### src/rtl/text_pkg.sv
// text_pkg: shared constants and state type for the text fetch sequencer.
// Cell timing phases, blink bit positions and the line FSM encoding.
package text_pkg;

   localparam int         CELL_W           = 9;
   localparam logic [3:0] LOAD_PHASE       = 4'd8;
   localparam logic [3:0] FONT_PHASE       = 4'd3;
   localparam logic [3:0] CODE_PHASE       = 4'd1;
   localparam int         BLINK_BIT        = 4;
   localparam int         CURSOR_BLINK_BIT = 3;

   typedef enum logic {
      IDLE,
      RUN
   } state_t;

endpackage

### src/rtl/cell_counter.sv
// cell_counter: phase/col/scan/row/row_base counters for text fetch.
// In: clk, reset, frame_start, line_start, run. Out: start, line_done, phase, col, scan, row_base.
module cell_counter
   import text_pkg::*;
#(
   parameter int COLS    = 80,
   parameter int ROWS    = 25,
   parameter int CHAR_H  = 16,
   parameter int VRAM_AW = 11,
   parameter int COL_W   = $clog2(COLS)
) (
   input  logic               clk,
   input  logic               reset,
   input  logic               frame_start,
   input  logic               line_start,
   input  logic               run,
   output logic               start,
   output logic               line_done,
   output logic [3:0]         phase,
   output logic [COL_W-1:0]   col,
   output logic [3:0]         scan,
   output logic [VRAM_AW-1:0] row_base
);

   localparam int ROW_W = $clog2(ROWS + 1);
   localparam logic [COL_W-1:0]   COL_LAST  = COL_W'(COLS - 1);
   localparam logic [ROW_W-1:0]   ROW_END   = ROW_W'(ROWS);
   localparam logic [3:0]         SCAN_LAST = 4'(CHAR_H - 1);
   localparam logic [VRAM_AW-1:0] ROW_STEP  = VRAM_AW'(COLS);

   logic [ROW_W-1:0] row;
   logic [ROW_W-1:0] row_next;
   logic             line_end;
   logic             scan_wrap;

   // An abort ends the line exactly like a completed one.
   assign line_done = run && phase == LOAD_PHASE && col == COL_LAST;
   assign line_end  = line_done || (run && line_start);
   assign scan_wrap = line_end && scan == SCAN_LAST;

   always_comb begin
      row_next = row;
      if (frame_start)
         row_next = '0;
      else if (scan_wrap)
         row_next = row + 1'b1;
   end

   // Start is judged against the row the new line would fetch.
   assign start = line_start && row_next != ROW_END;

   always_ff @(posedge clk) begin
      if (reset) begin
         phase    <= '0;
         col      <= '0;
         scan     <= '0;
         row      <= '0;
         row_base <= '0;
      end else begin
         row <= row_next;
         if (start) begin
            phase <= '0;
            col   <= '0;
         end else if (run) begin
            if (phase == LOAD_PHASE) begin
               phase <= '0;
               col   <= (col == COL_LAST) ? '0 : col + 1'b1;
            end else begin
               phase <= phase + 1'b1;
            end
         end
         if (frame_start) begin
            scan     <= '0;
            row_base <= '0;
         end else if (line_end) begin
            scan <= scan_wrap ? '0 : scan + 1'b1;
            if (scan_wrap)
               row_base <= row_base + ROW_STEP;
         end
      end
   end

endmodule

### src/rtl/text_fetch_sequencer.sv
// text_fetch_sequencer: VRAM -> font ROM fetch per 9-dot cell, load strobe, blink.
// Ports: CRTC pulses in, VRAM/font read ports, cursor config, pixel-gen outputs. Macro TEXT_CURSOR_EN.
module text_fetch_sequencer
   import text_pkg::*;
#(
   parameter int COLS    = 80,
   parameter int ROWS    = 25,
   parameter int CHAR_H  = 16,
   parameter int VRAM_AW = 11
) (
   input  logic               clk,
   input  logic               reset,
   input  logic               line_start,
   input  logic               frame_start,
   output logic               vram_rd,
   output logic [VRAM_AW-1:0] vram_addr,
   input  logic [15:0]        vram_data,
   output logic [11:0]        font_addr,
   input  logic [7:0]         font_q,
   input  logic [VRAM_AW-1:0] cursor_addr,
   input  logic [3:0]         cursor_start,
   input  logic [3:0]         cursor_end,
   input  logic               cursor_en,
   output logic               load,
   output logic [7:0]         attribute_data,
   output logic [7:0]         font_data,
   output logic [2:0]         char_msbs,
   output logic               cursor_active,
   output logic               blink_state
);

   localparam int COL_W = $clog2(COLS);
   localparam logic [3:0] PRE_LOAD = LOAD_PHASE - 4'd1;

   state_t               state;
   state_t               state_nxt;
   logic                 run;
   logic                 start;
   logic                 line_done;
   logic [3:0]           phase;
   logic [COL_W-1:0]     col;
   logic [3:0]           scan;
   logic [VRAM_AW-1:0]   row_base;
   logic [VRAM_AW-1:0]   cell_addr;
   logic                 fetch;
   logic [7:0]           code_r;
   logic [7:0]           attr_r;
   logic [7:0]           font_stage;
   logic [4:0]           frame_cnt;
   logic                 cursor_hit;

   cell_counter #(
      .COLS    (COLS),
      .ROWS    (ROWS),
      .CHAR_H  (CHAR_H),
      .VRAM_AW (VRAM_AW)
   ) u_cnt (
      .clk         (clk),
      .reset       (reset),
      .frame_start (frame_start),
      .line_start  (line_start),
      .run         (run),
      .start       (start),
      .line_done   (line_done),
      .phase       (phase),
      .col         (col),
      .scan        (scan),
      .row_base    (row_base)
   );

   always_ff @(posedge clk) begin
      if (reset)
         state <= IDLE;
      else
         state <= state_nxt;
   end

   // A rejected line_start during RUN still kills the line.
   always_comb begin
      state_nxt = state;
      unique case (state)
         IDLE:
            if (start)
               state_nxt = RUN;
         RUN:
            if (start)
               state_nxt = RUN;
            else if (line_done || line_start)
               state_nxt = IDLE;
         default:
            state_nxt = IDLE;
      endcase
   end

   assign run       = state == RUN;
   assign cell_addr = row_base + VRAM_AW'(col);
   assign fetch     = run && phase == 4'd0;
   assign vram_rd   = fetch;
   assign vram_addr = fetch ? cell_addr : '0;
   assign font_addr = {code_r, scan};

`ifdef TEXT_CURSOR_EN
   assign cursor_hit = cursor_en
                    && frame_cnt[CURSOR_BLINK_BIT]
                    && cell_addr == cursor_addr
                    && cursor_start <= scan
                    && scan <= cursor_end;
`else
   logic unused_cursor;
   assign unused_cursor = ^{cursor_addr, cursor_start, cursor_end, cursor_en};
   assign cursor_hit    = 1'b0;
`endif

   always_ff @(posedge clk) begin
      if (reset)
         frame_cnt <= '0;
      else if (frame_start)
         frame_cnt <= frame_cnt + 5'd1;
   end

   assign blink_state = frame_cnt[BLINK_BIT];

   // Outputs are registered on the edge into LOAD_PHASE so load and data align.
   always_ff @(posedge clk) begin
      if (reset) begin
         code_r         <= '0;
         attr_r         <= '0;
         font_stage     <= '0;
         load           <= 1'b0;
         attribute_data <= '0;
         font_data      <= '0;
         char_msbs      <= '0;
         cursor_active  <= 1'b0;
      end else begin
         load <= 1'b0;
         if (run && phase == CODE_PHASE)
            {attr_r, code_r} <= vram_data;
         if (run && phase == FONT_PHASE)
            font_stage <= font_q;
         if (run && phase == PRE_LOAD && !line_start) begin
            load           <= 1'b1;
            attribute_data <= attr_r;
            font_data      <= font_stage;
            char_msbs      <= code_r[7:5];
            cursor_active  <= cursor_hit;
         end
      end
   end

endmodule

### config.mk
export PLATFORM = asap7
export DESIGN_NAME = text_fetch_sequencer
export DESIGN_NICKNAME = d
export VERILOG_FILES = /design/src/rtl/text_pkg.sv /design/src/rtl/cell_counter.sv /design/src/rtl/text_fetch_sequencer.sv
export SDC_FILE = /design/constraint.sdc
export NUM_CORES = 1
export LEC_CHECK = 0
export BUFFER_PORTS_ARGS = -buffer_cell BUFx3_ASAP7_75t_R
export CAP_MARGIN = 20
export CORE_UTILIZATION = 58
export CORNER = BC
export CTS_CLUSTER_SIZE = 10
export DETAILED_ROUTE_END_ITERATION = 16
export GPL_TIMING_DRIVEN = 0
export PLACE_DENSITY = 0.86
export SYNTH_ARGS = -nofsm -noshare
export SYNTH_HDL_FRONTEND = slang
export SYNTH_SLANG_ARGS = --single-unit
### constraint.sdc
# times in ps, capacitances in fF
create_clock -name clk -period 760 [get_ports clk]
set_clock_uncertainty 20 [all_clocks]
set_input_delay 38 -clock clk [delete_from_list [all_inputs] [get_ports clk]]
set_output_delay 38 -clock clk [all_outputs]
set_load 5 [all_outputs]
== After elaboration in Yosys (flattened, before gate mapping) ==
Index checks and enable logic that the tools add are counted.

* Add/subtract/negate cells: 7
* Equality and inequality tests: 7
* Multiplexer cells: 11
* Bitwise logic cells: 1
* Reduce and logical (&&, ||, !) cells: 18

{| class="wikitable"
|+ Operator list
! cell !! count
|-
| $add A11 B7 Y11 || 1
|-
| $add A11 B7 Y11 const B || 1
|-
| $mux W11 || 1
|-
| $add A5 B1 Y5 const B || 2
|-
| $logic_and A1 B1 Y1 || 10
|-
| $mux W5 || 2
|-
| $add A4 B1 Y4 const B || 2
|-
| $eq A4 B4 Y1 const B || 2
|-
| $mux W4 || 2
|-
| $add A7 B1 Y7 const B || 1
|-
| $eq A7 B7 Y1 const B || 1
|-
| $mux W7 || 1
|-
| $ne A5 B5 Y1 const B || 1
|-
| $eq A4 B1 Y1 const B || 1
|-
| $eq A4 B2 Y1 const B || 1
|-
| $eq A4 B3 Y1 const B || 1
|-
| $logic_not A4 Y1 || 1
|-
| $mux W1 || 4
|-
| $reduce_and A2 Y1 || 2
|-
| $reduce_or A2 Y1 || 2
|-
| $logic_or A1 B1 Y1 || 2
|-
| $pmux W1 S2 || 1
|-
| $logic_not A1 Y1 || 1
|-
| $not A1 Y1 || 1
|}

* Register bits after elaboration: 81
* Output and inout port bits: 46
* Word-level logic and storage cells: 58

== Longest topological paths before layout ==
Gate-level depths: netlist of the first run.

* Depth after elaboration: 11
* Gate-level depth with buffers: 8

== Modules after synthesis ==
A second synthesis of the first run with hierarchy kept.

* Cell total of the unflattened synthesis: 423
* Area total of the unflattened synthesis: 54.675 µm²

{| class="wikitable"
|+ By module, submodules not included
! module !! instances !! cells an instance !! area an instance (µm²)
|-
| text_fetch_sequencer || 1 || 269 || 35.036
|-
| cell_counter || 1 || 154 || 19.639
|}

== Worst setup path before layout of the first run ==
No wires, ideal clock.

* Path type: register -> output
* From: register u_cnt.col[4]
* To: output vram_addr[10]
* Arrival: 216.5 ps
* Required time: 702.0 ps
* Path slack: 485.5 ps
* Stages on the path, launching flop included: 9
* Path buffers: 1
* Cell sequence: DFFHQNx1 -> BUFx2 -> OR2x2 -> FAx1 -> FAx1 -> OR3x1 -> OR2x2 -> XOR2x2 -> AND2x2

* Word-level cells in the longest chain between the ends: 2

{| class="wikitable"
|+ RTL lines
! element !! line !! RTL
|-
| from (decl) || cell_counter.sv:20 || <nowiki>output logic [COL_W-1:0] col,</nowiki>
|-
| from (signal assigned) || cell_counter.sv:67 || <nowiki>col <= (col == COL_LAST) ? '0 : col + 1'b1;</nowiki>
|-
| $add A11 B7 Y11 || text_fetch_sequencer.sv:96 || <nowiki>assign cell_addr = row_base + VRAM_AW'(col);</nowiki>
|-
| $mux W11 || text_fetch_sequencer.sv:99 || <nowiki>assign vram_addr = fetch ? cell_addr : '0;</nowiki>
|-
| to (decl) || text_fetch_sequencer.sv:16 || <nowiki>output logic [VRAM_AW-1:0] vram_addr,</nowiki>
|}

No other way between the ends.

== Final worst setup path of the first run ==
Ends and elaborated chain as after synthesis.

==> results of run 1 <==
==> registers in the layout, summed over array words and instances, names as in the netlist <==
name / cells
u_cnt.col: 7
attribute_data: 8
u_cnt.phase: 4
load: 1
u_cnt.row_base: 7
u_cnt.scan: 4
code_r: 8
attr_r: 8
frame_cnt: 5
font_data: 8
run: 1
u_cnt.row: 5
font_stage: 8
char_msbs: 3
==> worst paths after layout <==
| kind | depth (start not counted) | end | from |
|---|---|---|---|
| worst min register to register | 2 | frame_cnt[1] | frame_cnt[1] |
| worst min-delay path | 3 | attr_r[3] | vram_data[11] |
| worst max-delay path | 9 | vram_addr[10] | u_cnt.col[4] |
| worst max register to register | 8 | u_cnt.row_base[8] | u_cnt.phase[1] |
==> what timing repair did <==
action,in CTS,in global routing
endpoints found under the hold margin,32,8
gates resized for setup,0,0
hold buffers,42,8
==> cell families after synthesis <==
| family | after synthesis | share of synthesized area, % |
|---|---|---|
| and+or+nand+nor | 133 | 24.59 |
| DFF | 77 | 44.87 |
| buffers and inverters | 72 | 7.896 |
| AOI/OAI and AO/OA | 71 | 16.61 |
| xor gates and xnor gates | 16 | 5.128 |
| adders and majority gates | 2 | 0.8159 |
| other | 1 | 0.08741 |
==> power by group through the flow <==
stage / logic (mW) / clock network [mW] / registers (mW)
2_1_floorplan: 0.0108 / 0 / 0.161
3_3_place_gp: 0.0172 / 0 / 0.161
3_5_place_dp: 0.0174 / 0 / 0.161
4_1_cts: 0.0223 / 0.105 / 0.155
5_1_grt: 0.0243 / 0.110 / 0.155
6_report: 0.0234 / 0.106 / 0.155
==> final cells by class <==
class / count / area, µm²
clock buffers: 12 / 1.443
multi-input cells: 222 / 23.59
well taps: 68 / 1.983
clock inverters: 3 / 0.2916
inverters: 49 / 2.143
repair buffers: 122 / 9.944
fillers: 402 / 21.07
flip-flops and latches: 77 / 22.45
tie cells: 1 / 0.04374
plain buffers: 23 / 1.808
==> routing by layer <==
layer	wire length, µm	vias to the layer above	part of all wire [%]
M1	-	1489	-
M2	351	1945	36
M3	488	242	50
M4	115	36	12
M5	27	0	2.7
M6	0	0	0
M7	0	-	0
==> stage by stage <==
step	utilization (%)	hold WS (ps)	cell area [µm²]
after floorplan	-	24.10	50.04
after global routing	75.15	0.01080	63.70
after CTS	74.46	0.09511	63.12
after global placement	68.80	25.02	58.32
final	75.15	2.208	63.70
after detailed placement	68.80	26.26	58.32
==> placed cells by master, fill, tap and decap left out, types with 4 or more instances in the layout <==
cell	netlist	layout
OR3x1	19	19
INVx1	49	49
XOR2x2	9	9
NOR2x1	11	11
AND3x1	16	16
NAND2x1	48	48
XNOR2x2	7	7
AND3x2	4	4
OR2x2	5	5
BUFx3	4	76
OR4x1	4	4
OAI21x1	11	11
OA21x2	5	5
DFFHQNx1	77	77
BUFx2	18	77
AND2x2	17	17
OA211x2	46	46
==> critical path, stage by stage, from the launching register on <==
cell	delay, ps
DFFHQNx1	38
BUFx2	23
OR2x2	21
FAx1	20
FAx1	32
OR3x1	31
OR2x2	21
XOR2x2	24
AND2x2	14
BUFx3	16
==> metrics.yaml, run 1 <==
placed_design:
  dp_slack_ps: 467.6
  dp.cells: 512
  gp_congestion: 0.5290
  hpwl_um: 674.8
  numPortBuffers: 72
routing:
  wirelength_um: 983
  drc: 0
  dr_total_vias: 3712
  wl_per_cell_um: 1.704
  drt_iter0_markers: 96
  dr.pass1.iters: 4
  vias_per_cell: 6.433
  ant_nets: 0
clocking:
  cts_root_buf: "BUFx2"
  htreeDepth: 3
  clock_path_buffers: 2
  cts_tree: "built"
  cts_buffers: 9
  cts_setup_buffers: 0
  clock-sinks: 77
  insertion_delay_ps: 48
  path_clk_slew_ps: 30
die:
  die_w_um: 11.29
  num_rows: 34
  dieArea_um2: 127.4
  coreArea_um2: 84.77
  initial_core_util_pct: 59.03
  die_y_um: 11.29
  ioPinCount: 94
outcome:
  outcome: "finished, final reports clean"
sta:
  setup_ws_ps: 411.5
  slew_headroom_pct: 78.90
  rsz0062_at_grt: "no"
  fmaxAchievable_mhz: 2870
  fin_crit_ps: 348.5
  hold_viol: 0
  fin_crit_sh_pct: 45.85
  setup_viol: 0
  worstMarginPinSlew_ps: 67.53
  tns_ps: 0
  drv_slew: 0
power:
  clkPwrFrac_pct: 37.2
  p_total_mw: 0.2836
  peakVddDrop_mv: 2.162
  switching_share_pct: 24.12
  p_seq_share_pct: 54.5
  combPwrFrac_pct: 8.3
  power.leakage_nw: 43.22
  p_int_mw: 0.2152
  power_switching_mw: 0.06841
  powerDensity_nw_per_um2: 4453
synth:
  synth_top_area_share_pct: 44.87
  ys_ff_latch: 77
  synth_area_um2: 50.04
  yosysWarnings: 1
  syn_avg_cell_area_um2: 0.1345
  synth.area.top_cells: "DFFHQNx1 (45%), OA211x2 (11%), NAND2x1 (8.4%), INVx1 (4.3%), OR3x1 (3.3%)"
  synthTopCellsByCount: "DFFHQNx1 (77), INVx1 (49), NAND2x1 (48)"
  synth-seq-area-share_pct: 44.87
  synth_most_common_cell: "DFFHQNx1"
  synthArstFlopShare_pct: 0
  synth_area_leader_cell: "DFFHQNx1"
  synth.net_count: 422
  syn_inst: 372
  ys.flop_type: "DFFHQNx1"
  synthDistinctLibCells: 31
grt:
  grt_util_m2_pct: 20.86
  use_m3_pct: 19.38
  grt_max_degree: 14
  grt.busiest_layer: "M2"
  grtUsageTotal_pct: 9.569
  grt_pass1_vias: 3602
  m4_usage_pct: 3.746
  grt_overflow: 0
  grt_pass1_wl_um: 1573
finish:
  syn_to_final_growth_pct: 27.30
  nNetsFinal: 555
  antenna_cells: 0
  layout-drive-gt1-share_pct: 50.88
  fin_cells: 577
hold_path:
  min_path_type: "input port to flop"
critical_path:
  worstSetupPathType: "flop to primary output"
  r2r_slack_ps: 494
  critical_path_required_ps: 702
  critPathLaunchType: "flop"
  end_kind: "primary output"
  crit_arrival_ps: 290
  worstPathMaxFanout: 8
flow_run:
  drv_cap: 0
Power figures use the tool's default switching activity.
==> run 2: changes to the inputs <==
Settings changed: ABC_AREA set to 1, CORE_UTILIZATION 58 to 56, PLACE_DENSITY 0.86 to 0.82.
Clock period 760 ps to 343 ps, I/O delays scaled along.
==> run 2 against run 1 <==
Effect of this change:
- design area grew 16%
- synthesized cell count rose by 19%
- sequential share of layout area is 4.8 points lower
- register-to-register slack lost 430 ps
- critical path depth stayed put
- combinational power rose to 2.8 times the previous value
- area after synthesis rose by 14%
- first-iteration DRC count down 39%
- global-route usage fell by 0.47 points
- power rose by 150%
- final cell count up 19%
- critical path type unchanged
- largest cell class unchanged
- highest routed layer unchanged
==> metrics.yaml, run 2 <==
outcome:
  outcome: "finished, final reports clean"  # unchanged
placed_design:
  numPortBuffers: 71  # was 72
  place_area_um2: 65.32  # was 58.32 µm²
  dp.cells: 589  # was 512
  hpwl_um: 725.2  # was 674.8 µm
  gp_congestion: 0.5319  # was 0.5290
  dp_slack_ps: 65.14  # was 467.6 ps
synth:
  synthTopCellsByCount: "INVx1 (89), DFFHQNx1 (77), NAND2x1 (57)"  # was DFFHQNx1 (77), INVx1 (49), NAND2x1 (48)
  syn_avg_cell_area_um2: 0.1283  # was 0.1345 µm²
  synthArstFlopShare_pct: 0  # unchanged
  synth_comb_area_leader: "simple AND/OR/NAND/NOR gates"  # unchanged
  synth.net_count: 494  # was 422
  synth_most_common_cell: "INVx1"  # was DFFHQNx1
  ys.flop_type: "DFFHQNx1"  # unchanged
  synth_xor_area_share_pct: 2.253  # was 5.128%
  synth-compound-area-share_pct: 16.23  # was 16.61%
  syn_inst: 444  # was 372
  synth-seq-area-share_pct: 39.43  # was 44.87%
  ys_ff_latch: 77  # unchanged
  synth_area_leader_cell: "DFFHQNx1"  # unchanged
  synth.area.top_cells: "DFFHQNx1 (39%), OA211x2 (8.8%), NAND2x1 (8.8%), INVx1 (6.8%), NOR3x2 (5.6%)"  # was DFFHQNx1 (45%), OA211x2 (11%), NAND2x1 (8.4%), INVx1 (4.3%), OR3x1 (3.3%)
  synth-simple-area-share_pct: 30.59  # was 24.59%
  synthAdderAreaFrac_pct: 0.7168  # was 0.8159%
  yosysWarnings: 1  # unchanged
  synth_top_area_share_pct: 39.43  # was 44.87%
  synth_area_um2: 56.95  # was 50.04 µm²
  synthDistinctLibCells: 33  # was 31
clocking:
  cts_setup_buffers: 0  # unchanged
  path_clk_slew_ps: 28  # was 30 ps
  cts_root_buf: "BUFx2"  # unchanged
  htreeDepth: 3  # unchanged
  insertion_delay_ps: 50  # was 48 ps
  cts_buffers: 9  # unchanged
  cts_tree: "built"  # unchanged
  clock_path_buffers: 2  # unchanged
  clock-sinks: 77  # unchanged
critical_path:
  critical_path.max_stage_delay_ps: 56  # was 38 ps
  worstSetupPathType: "flop to primary output"  # unchanged
  crit_buf_inv: 2  # unchanged
  crit_arrival_ps: 283  # was 290 ps
  path_delay_family: "simple AND/OR/NAND/NOR gates"  # unchanged
  path_depth: 9  # unchanged
  regToRegStartpoint: "run"  # was u_cnt.phase[1]
  path_cells: "INVx2 > NAND2x1 > FAx1 > FAx1 > NOR2x1 > AND3x1 > OA21x2 > OA21x2 > BUFx3"  # was BUFx2 > OR2x2 > FAx1 > FAx1 > OR3x1 > OR2x2 > XOR2x2 > AND2x2 > BUFx3
  end_kind: "primary output"  # unchanged
  r2r_slack_ps: 60  # was 494 ps
  r2r_cells: 10  # was 8
  slowest_stage: "DFFHQNx1"  # unchanged
  critPathLaunchType: "flop"  # unchanged
  r2r_end: "u_cnt.col[2]"  # was u_cnt.row_base[8]
  worstPathMaxFanout: 5  # was 8
  critical_path_required_ps: 306  # was 702 ps
sta:
  fin_crit_ps: 320.6
  slew_headroom_pct: 75.24  # was 78.90%
  hold_viol: 0  # unchanged
  fin_crit_sh_pct: 93.46
  rsz0062_at_grt: "no"  # unchanged
  fmaxAchievable_mhz: 3119
  setup_ws_ps: 22.42  # was 411.5 ps
  drv_slew: 0  # unchanged
  worstMarginPinSlew_ps: 79.23  # was 67.53 ps
  tns_ps: 0  # unchanged
  setup_viol: 0  # unchanged
finish:
  final_cell_mix: "BUFx2 (108), INVx1 (89), DFFHQNx1 (77)"  # was BUFx2 (77), DFFHQNx1 (77), BUFx3 (76)
  layout-drive-gt1-share_pct: 47.23  # was 50.88%
  antenna_cells: 0  # unchanged
  syn_to_final_growth_pct: 29.49  # was 27.30%
  fin_cells: 688  # was 577
  nNetsFinal: 659  # was 555
  fin_util_pct: 73.50  # was 75.15%
  layout_commonest_cell: "BUFx2"
  fin_area_um2: 73.75  # was 63.70 µm²
die:
  dieArea_um2: 146.0  # was 127.4 µm²
  initial_core_util_pct: 56.76  # was 59.03%
  die_w_um: 12.08  # was 11.29 µm
  ioPinCount: 94  # unchanged
  num_rows: 37  # was 34
  die_y_um: 12.08  # was 11.29 µm
  coreArea_um2: 100.3  # was 84.77 µm²
routing:
  dr.pass1.iters: 4  # unchanged
  ant_nets: 0  # unchanged
  wirelength_um: 1058  # was 983 µm
  drt_iter0_markers: 59  # was 96
  wl_per_cell_um: 1.538  # was 1.704 µm
  dr_total_vias: 4178  # was 3,712
  drc: 0  # unchanged
  vias_per_cell: 6.073  # was 6.433
power:
  powerDensity_nw_per_um2: 9606  # was 4453 nW/µm²
  power.leakage_nw: 48.21  # was 43.22 nW
  peakVddDrop_mv: 5.349  # was 2.162 mV
hold_path:
  min_path_type: "input port to flop"  # unchanged
  hold_end: "font_stage[4]"  # was attr_r[3]
  hold_path_depth: 4  # was 3
  hold_start: "font_q[4]"  # was vram_data[11]
grt:
  grt_pass1_vias: 4118  # was 3,602
  grt_overflow: 0  # unchanged
  grt_pass1_wl_um: 1788  # was 1573 µm
  grtUsageTotal_pct: 9.100  # was 9.569%
  grt_max_degree: 14  # unchanged
flow_run:
  drv_cap: 0  # unchanged
==> run 2: cell types whose count changed after synthesis, sizes merged, moves of 6 or more <==
cell	delta
AND2	-12
AND3	+6
AO21	+10
AOI21	+7
INV	+44
NAND2	+16
NOR2	+19
NOR3	+13
OA21	+7
OR3	-18
XNOR2	-7
==> run 2: logic make-up after synthesis <==
family | Yosys count
AO/OA/AOI/OAI | 84
XOR/XNOR | 8
adder cells (fa/ha/maj) | 2
buffers and inverters | 114
flip-flops | 77
other | 1
AND/OR/NAND/NOR | 158
==> run 2: final cells by class <==
cell class | count | area, µm²
Multi-Input combinational cell | 252 | 28.36
Clock inverter | 2 | 0.1458
Timing Repair Buffer | 154 | 12.26
Tie cell | 1 | 0.04374
Fill cell | 454 | 26.59
Clock buffer | 14 | 2.231
Tap cell | 74 | 2.158
Inverter | 93 | 4.214
Buffer | 21 | 1.881
Sequential cell | 77 | 22.45
==> run 2: how the worst max path moves through the flow <==
stage                                to  slack (ps)         start
after floorplan            u_cnt.col[6]          86           run
after global placement     u_cnt.col[3]          69           run
after detailed placement   u_cnt.col[5]          65           run
after CTS                 vram_addr[10]          21  u_cnt.col[4]
after global routing      vram_addr[10]           6  u_cnt.col[4]
final                     vram_addr[10]          22  u_cnt.col[4]
==> run 2: power by group <==
group	switching, mW	leakage [nW]	total (mW)	internal [mW]
clock	0.125	2.09	0.300	0.175
sequential	0.00319	12.7	0.343	0.340
combinational	0.0319	33.4	0.0656	0.0337
==> run 2: per-layer routing <==
| metal | GRT usage (%) | wire length, µm | vias to the layer above |
|---|---|---|---|
| M7 | 0 | 0 | - |
| M6 | 0 | 0 | 0 |
| M5 | 2.459 | 38 | 0 |
| M4 | 3.188 | 80 | 49 |
| M3 | 19.18 | 534 | 189 |
| M2 | 19.45 | 405 | 2203 |
| M1 | - | - | 1737 |
==> run 2: per-stage QoR <==
step	power, mW	hold WS, ps
global route	0.7231	0.06481
global placement	0.4030	12.44
floorplan	0.3887	-2.456
CTS	0.7063	0.03350
detailed placement	0.4034	12.85
finish	0.7084	1.886
==> run 2: timing repair <==
action / CTS / global route
hold endpoints to repair: 56 / 8
hold buffers: 75 / 8
resized for setup: 0 / 0
==> run 2: worst min-delay path, stage by stage <==
cell	delay, ps
BUFx2	10
BUFx3	11
OR5x1	14
OA211x2	16
==> run 3: changes to the inputs <==
Settings changed: CORE_UTILIZATION 56 to 50, GPL_ROUTABILITY_DRIVEN set to 1, PLACE_DENSITY 0.82 to 0.75.
==> run 3 against run 2 <==
Effect of this change:
- design area shrank 2.2%
- critical path depth unchanged
- combinational power down 6.2%
- clock-buffer cell count unchanged
- maximum frequency is 0.80% higher
- first-iteration DRC count rose by 49%
- via count fell by 2.9%
- sequential power is essentially flat
- final cell count decreased by 1.7%
- non-clock buffer count is 16 lower
- largest power group unchanged
- highest routed layer unchanged
==> metrics.yaml, run 3 (synthesis results as in run 2) <==
finish:
  layout_commonest_cell: "INVx1"  # was BUFx2
  final_cell_mix: "INVx1 (89), BUFx2 (84), DFFHQNx1 (77)"  # was BUFx2 (108), INVx1 (89), DFFHQNx1 (77)
  syn_to_final_growth_pct: 26.70  # was 29.49%
  fin_util_pct: 64.41  # was 73.50%
  layout-drive-gt1-share_pct: 45.82  # was 47.23%
  nNetsFinal: 643  # was 659
  antenna_cells: 0  # unchanged
clocking:
  cts_buffers: 9  # unchanged
  path_clk_slew_ps: 18  # was 28 ps
  cts_tree: "built"  # unchanged
  clock_path_buffers: 2  # unchanged
  cts-resized-gates: 0  # unchanged
  insertion_delay_ps: 47  # was 50 ps
  clock-sinks: 77  # unchanged
  cts_setup_buffers: 0  # unchanged
  cts_root_buf: "BUFx4"  # was BUFx2
  htreeDepth: 3  # unchanged
sta:
  drv_slew: 0  # unchanged
  setup_ws_ps: 24.96  # was 22.42 ps
  slew_headroom_pct: 76.07  # was 75.24%
  fmaxAchievable_mhz: 3144  # was 3119 MHz
  worstMarginPinSlew_ps: 76.59  # was 79.23 ps
  setup_viol: 0  # unchanged
  rsz0062_at_grt: "no"  # unchanged
  tns_ps: 0  # unchanged
  fin_crit_ps: 318.0  # was 320.6 ps
  hold_viol: 0  # unchanged
  fin_crit_sh_pct: 92.72  # was 93.46%
placed_design:
  numPortBuffers: 71  # unchanged
  dp_slack_ps: 65.69  # was 65.14 ps
  gp_congestion: 0.5322  # was 0.5319
  hpwl_um: 748  # was 725.2 µm
critical_path:
  critPathLaunchType: "flop"  # unchanged
  critical_path_required_ps: 306  # about the same
  regToRegStartpoint: "run"  # unchanged
  path_cells: "INVx2 > NAND2x1 > FAx1 > FAx1 > NOR2x1 > AND3x1 > OA21x2 > OA21x2 > BUFx3"  # unchanged
  crit_arrival_ps: 281  # was 283 ps
  worstSetupPathType: "flop to primary output"  # unchanged
  crit_start: "u_cnt.col[4]"  # unchanged
  critical_path.max_stage_delay_ps: 54  # was 56 ps
  slowest_stage: "DFFHQNx1"  # unchanged
  worstPathMaxFanout: 5  # unchanged
  end_kind: "primary output"  # unchanged
die:
  die_y_um: 12.67  # was 12.08 µm
  initial_core_util_pct: 50.84  # was 56.76%
  dieArea_um2: 160.6  # was 146.0 µm²
  coreArea_um2: 112.0  # was 100.3 µm²
  ioPinCount: 94  # unchanged
  num_rows: 39  # was 37
  die_w_um: 12.67  # was 12.08 µm
power:
  powerDensity_nw_per_um2: 8950  # was 9606 nW/µm²
  peakVddDrop_mv: 3.464  # was 5.349 mV
  power.leakage_nw: 46.86  # was 48.21 nW
grt:
  grt_max_degree: 13  # was 14
  grt_pass1_wl_um: 1765  # was 1788 µm
  grt_pass1_vias: 4085  # was 4,118
  grt_overflow: 0  # unchanged
  grtUsageTotal_pct: 8.186  # was 9.100%
routing:
  dr_total_vias: 4057  # was 4,178
  vias_per_cell: 6.001  # was 6.073
  drc: 0  # unchanged
  ant_nets: 0  # unchanged
  drt_iter0_markers: 88  # was 59
  dr.pass1.iters: 3  # was 4
  wl_per_cell_um: 1.504  # was 1.538 µm
  wirelength_um: 1017  # was 1058 µm
flow_run:
  drv_cap: 0  # unchanged
hold_path:
  hold_start: "font_q[0]"  # was font_q[4]
  min_path_type: "input port to flop"  # unchanged
outcome:
  outcome: "finished, final reports clean"  # unchanged
-- run 3: per-stage QoR --
step	power [mW]	instance area [µm²]	std cells	hold slack [ps]
floorplan	0.3887	56.95	444	-2.456
global placement	0.4032	65.44	593	12.57
detailed placement	0.4037	65.44	593	12.55
CTS	0.6484	72.08	675	0.1760
global route	0.6610	72.16	676	0.8730
finish	0.6458	72.16	676	1.538
-- run 3: timing repair --
item,4_1_cts,5_1_grt
hold endpoints to repair,54,1
hold buffers,66,1
setup endpoints to repair,0,0
-- run 3: final timing paths --
check                       end  slack (ps)  depth (start not counted)
max               vram_addr[10]          25                          9
min               font_stage[0]           2                          4
min reg2reg  u_cnt.row_base[10]          28                          2
max reg2reg        u_cnt.col[2]          67                         10
-- run 3: critical path: cells and delay by family, from the launching register on --
family	cells	cell delay [ps]
adders and majority gates	2	50
AOI/OAI and AO/OA	2	32
DFF	1	54
buffers and inverters	2	34
and+or+nand+nor	3	61
-- run 3: metal layers --
layer / GRT usage [%] / vias up / wire length (µm) / share of wire (%)
M7: 0 / - / 0 / 0
M6: 0 / 0 / 0 / 0
M5: 3.422 / 0 / 42 / 4.1
M4: 2.110 / 51 / 70 / 6.9
M3: 16.56 / 187 / 493 / 48
M2: 17.96 / 2115 / 411 / 40
M1: - / 1704 / - / -
-- run 3: layout make-up --
| type | count | area [µm²] |
|---|---|---|
| fillers | 540 | 39.86 |
| multi-input cells | 252 | 28.36 |
| flip-flops and latches | 77 | 22.45 |
| repair buffers | 138 | 11.10 |
| inverters | 93 | 4.214 |
| well taps | 78 | 2.274 |
| plain buffers | 21 | 1.881 |
| clock buffers | 14 | 1.691 |
| clock inverters | 2 | 0.1458 |
| tie cells | 1 | 0.04374 |
-- run 3: power by group --
| group | internal, mW | switching (mW) |
|---|---|---|
| logic | 0.0309 | 0.0306 |
| registers | 0.341 | 0.00310 |
| clock network | 0.122 | 0.118 |
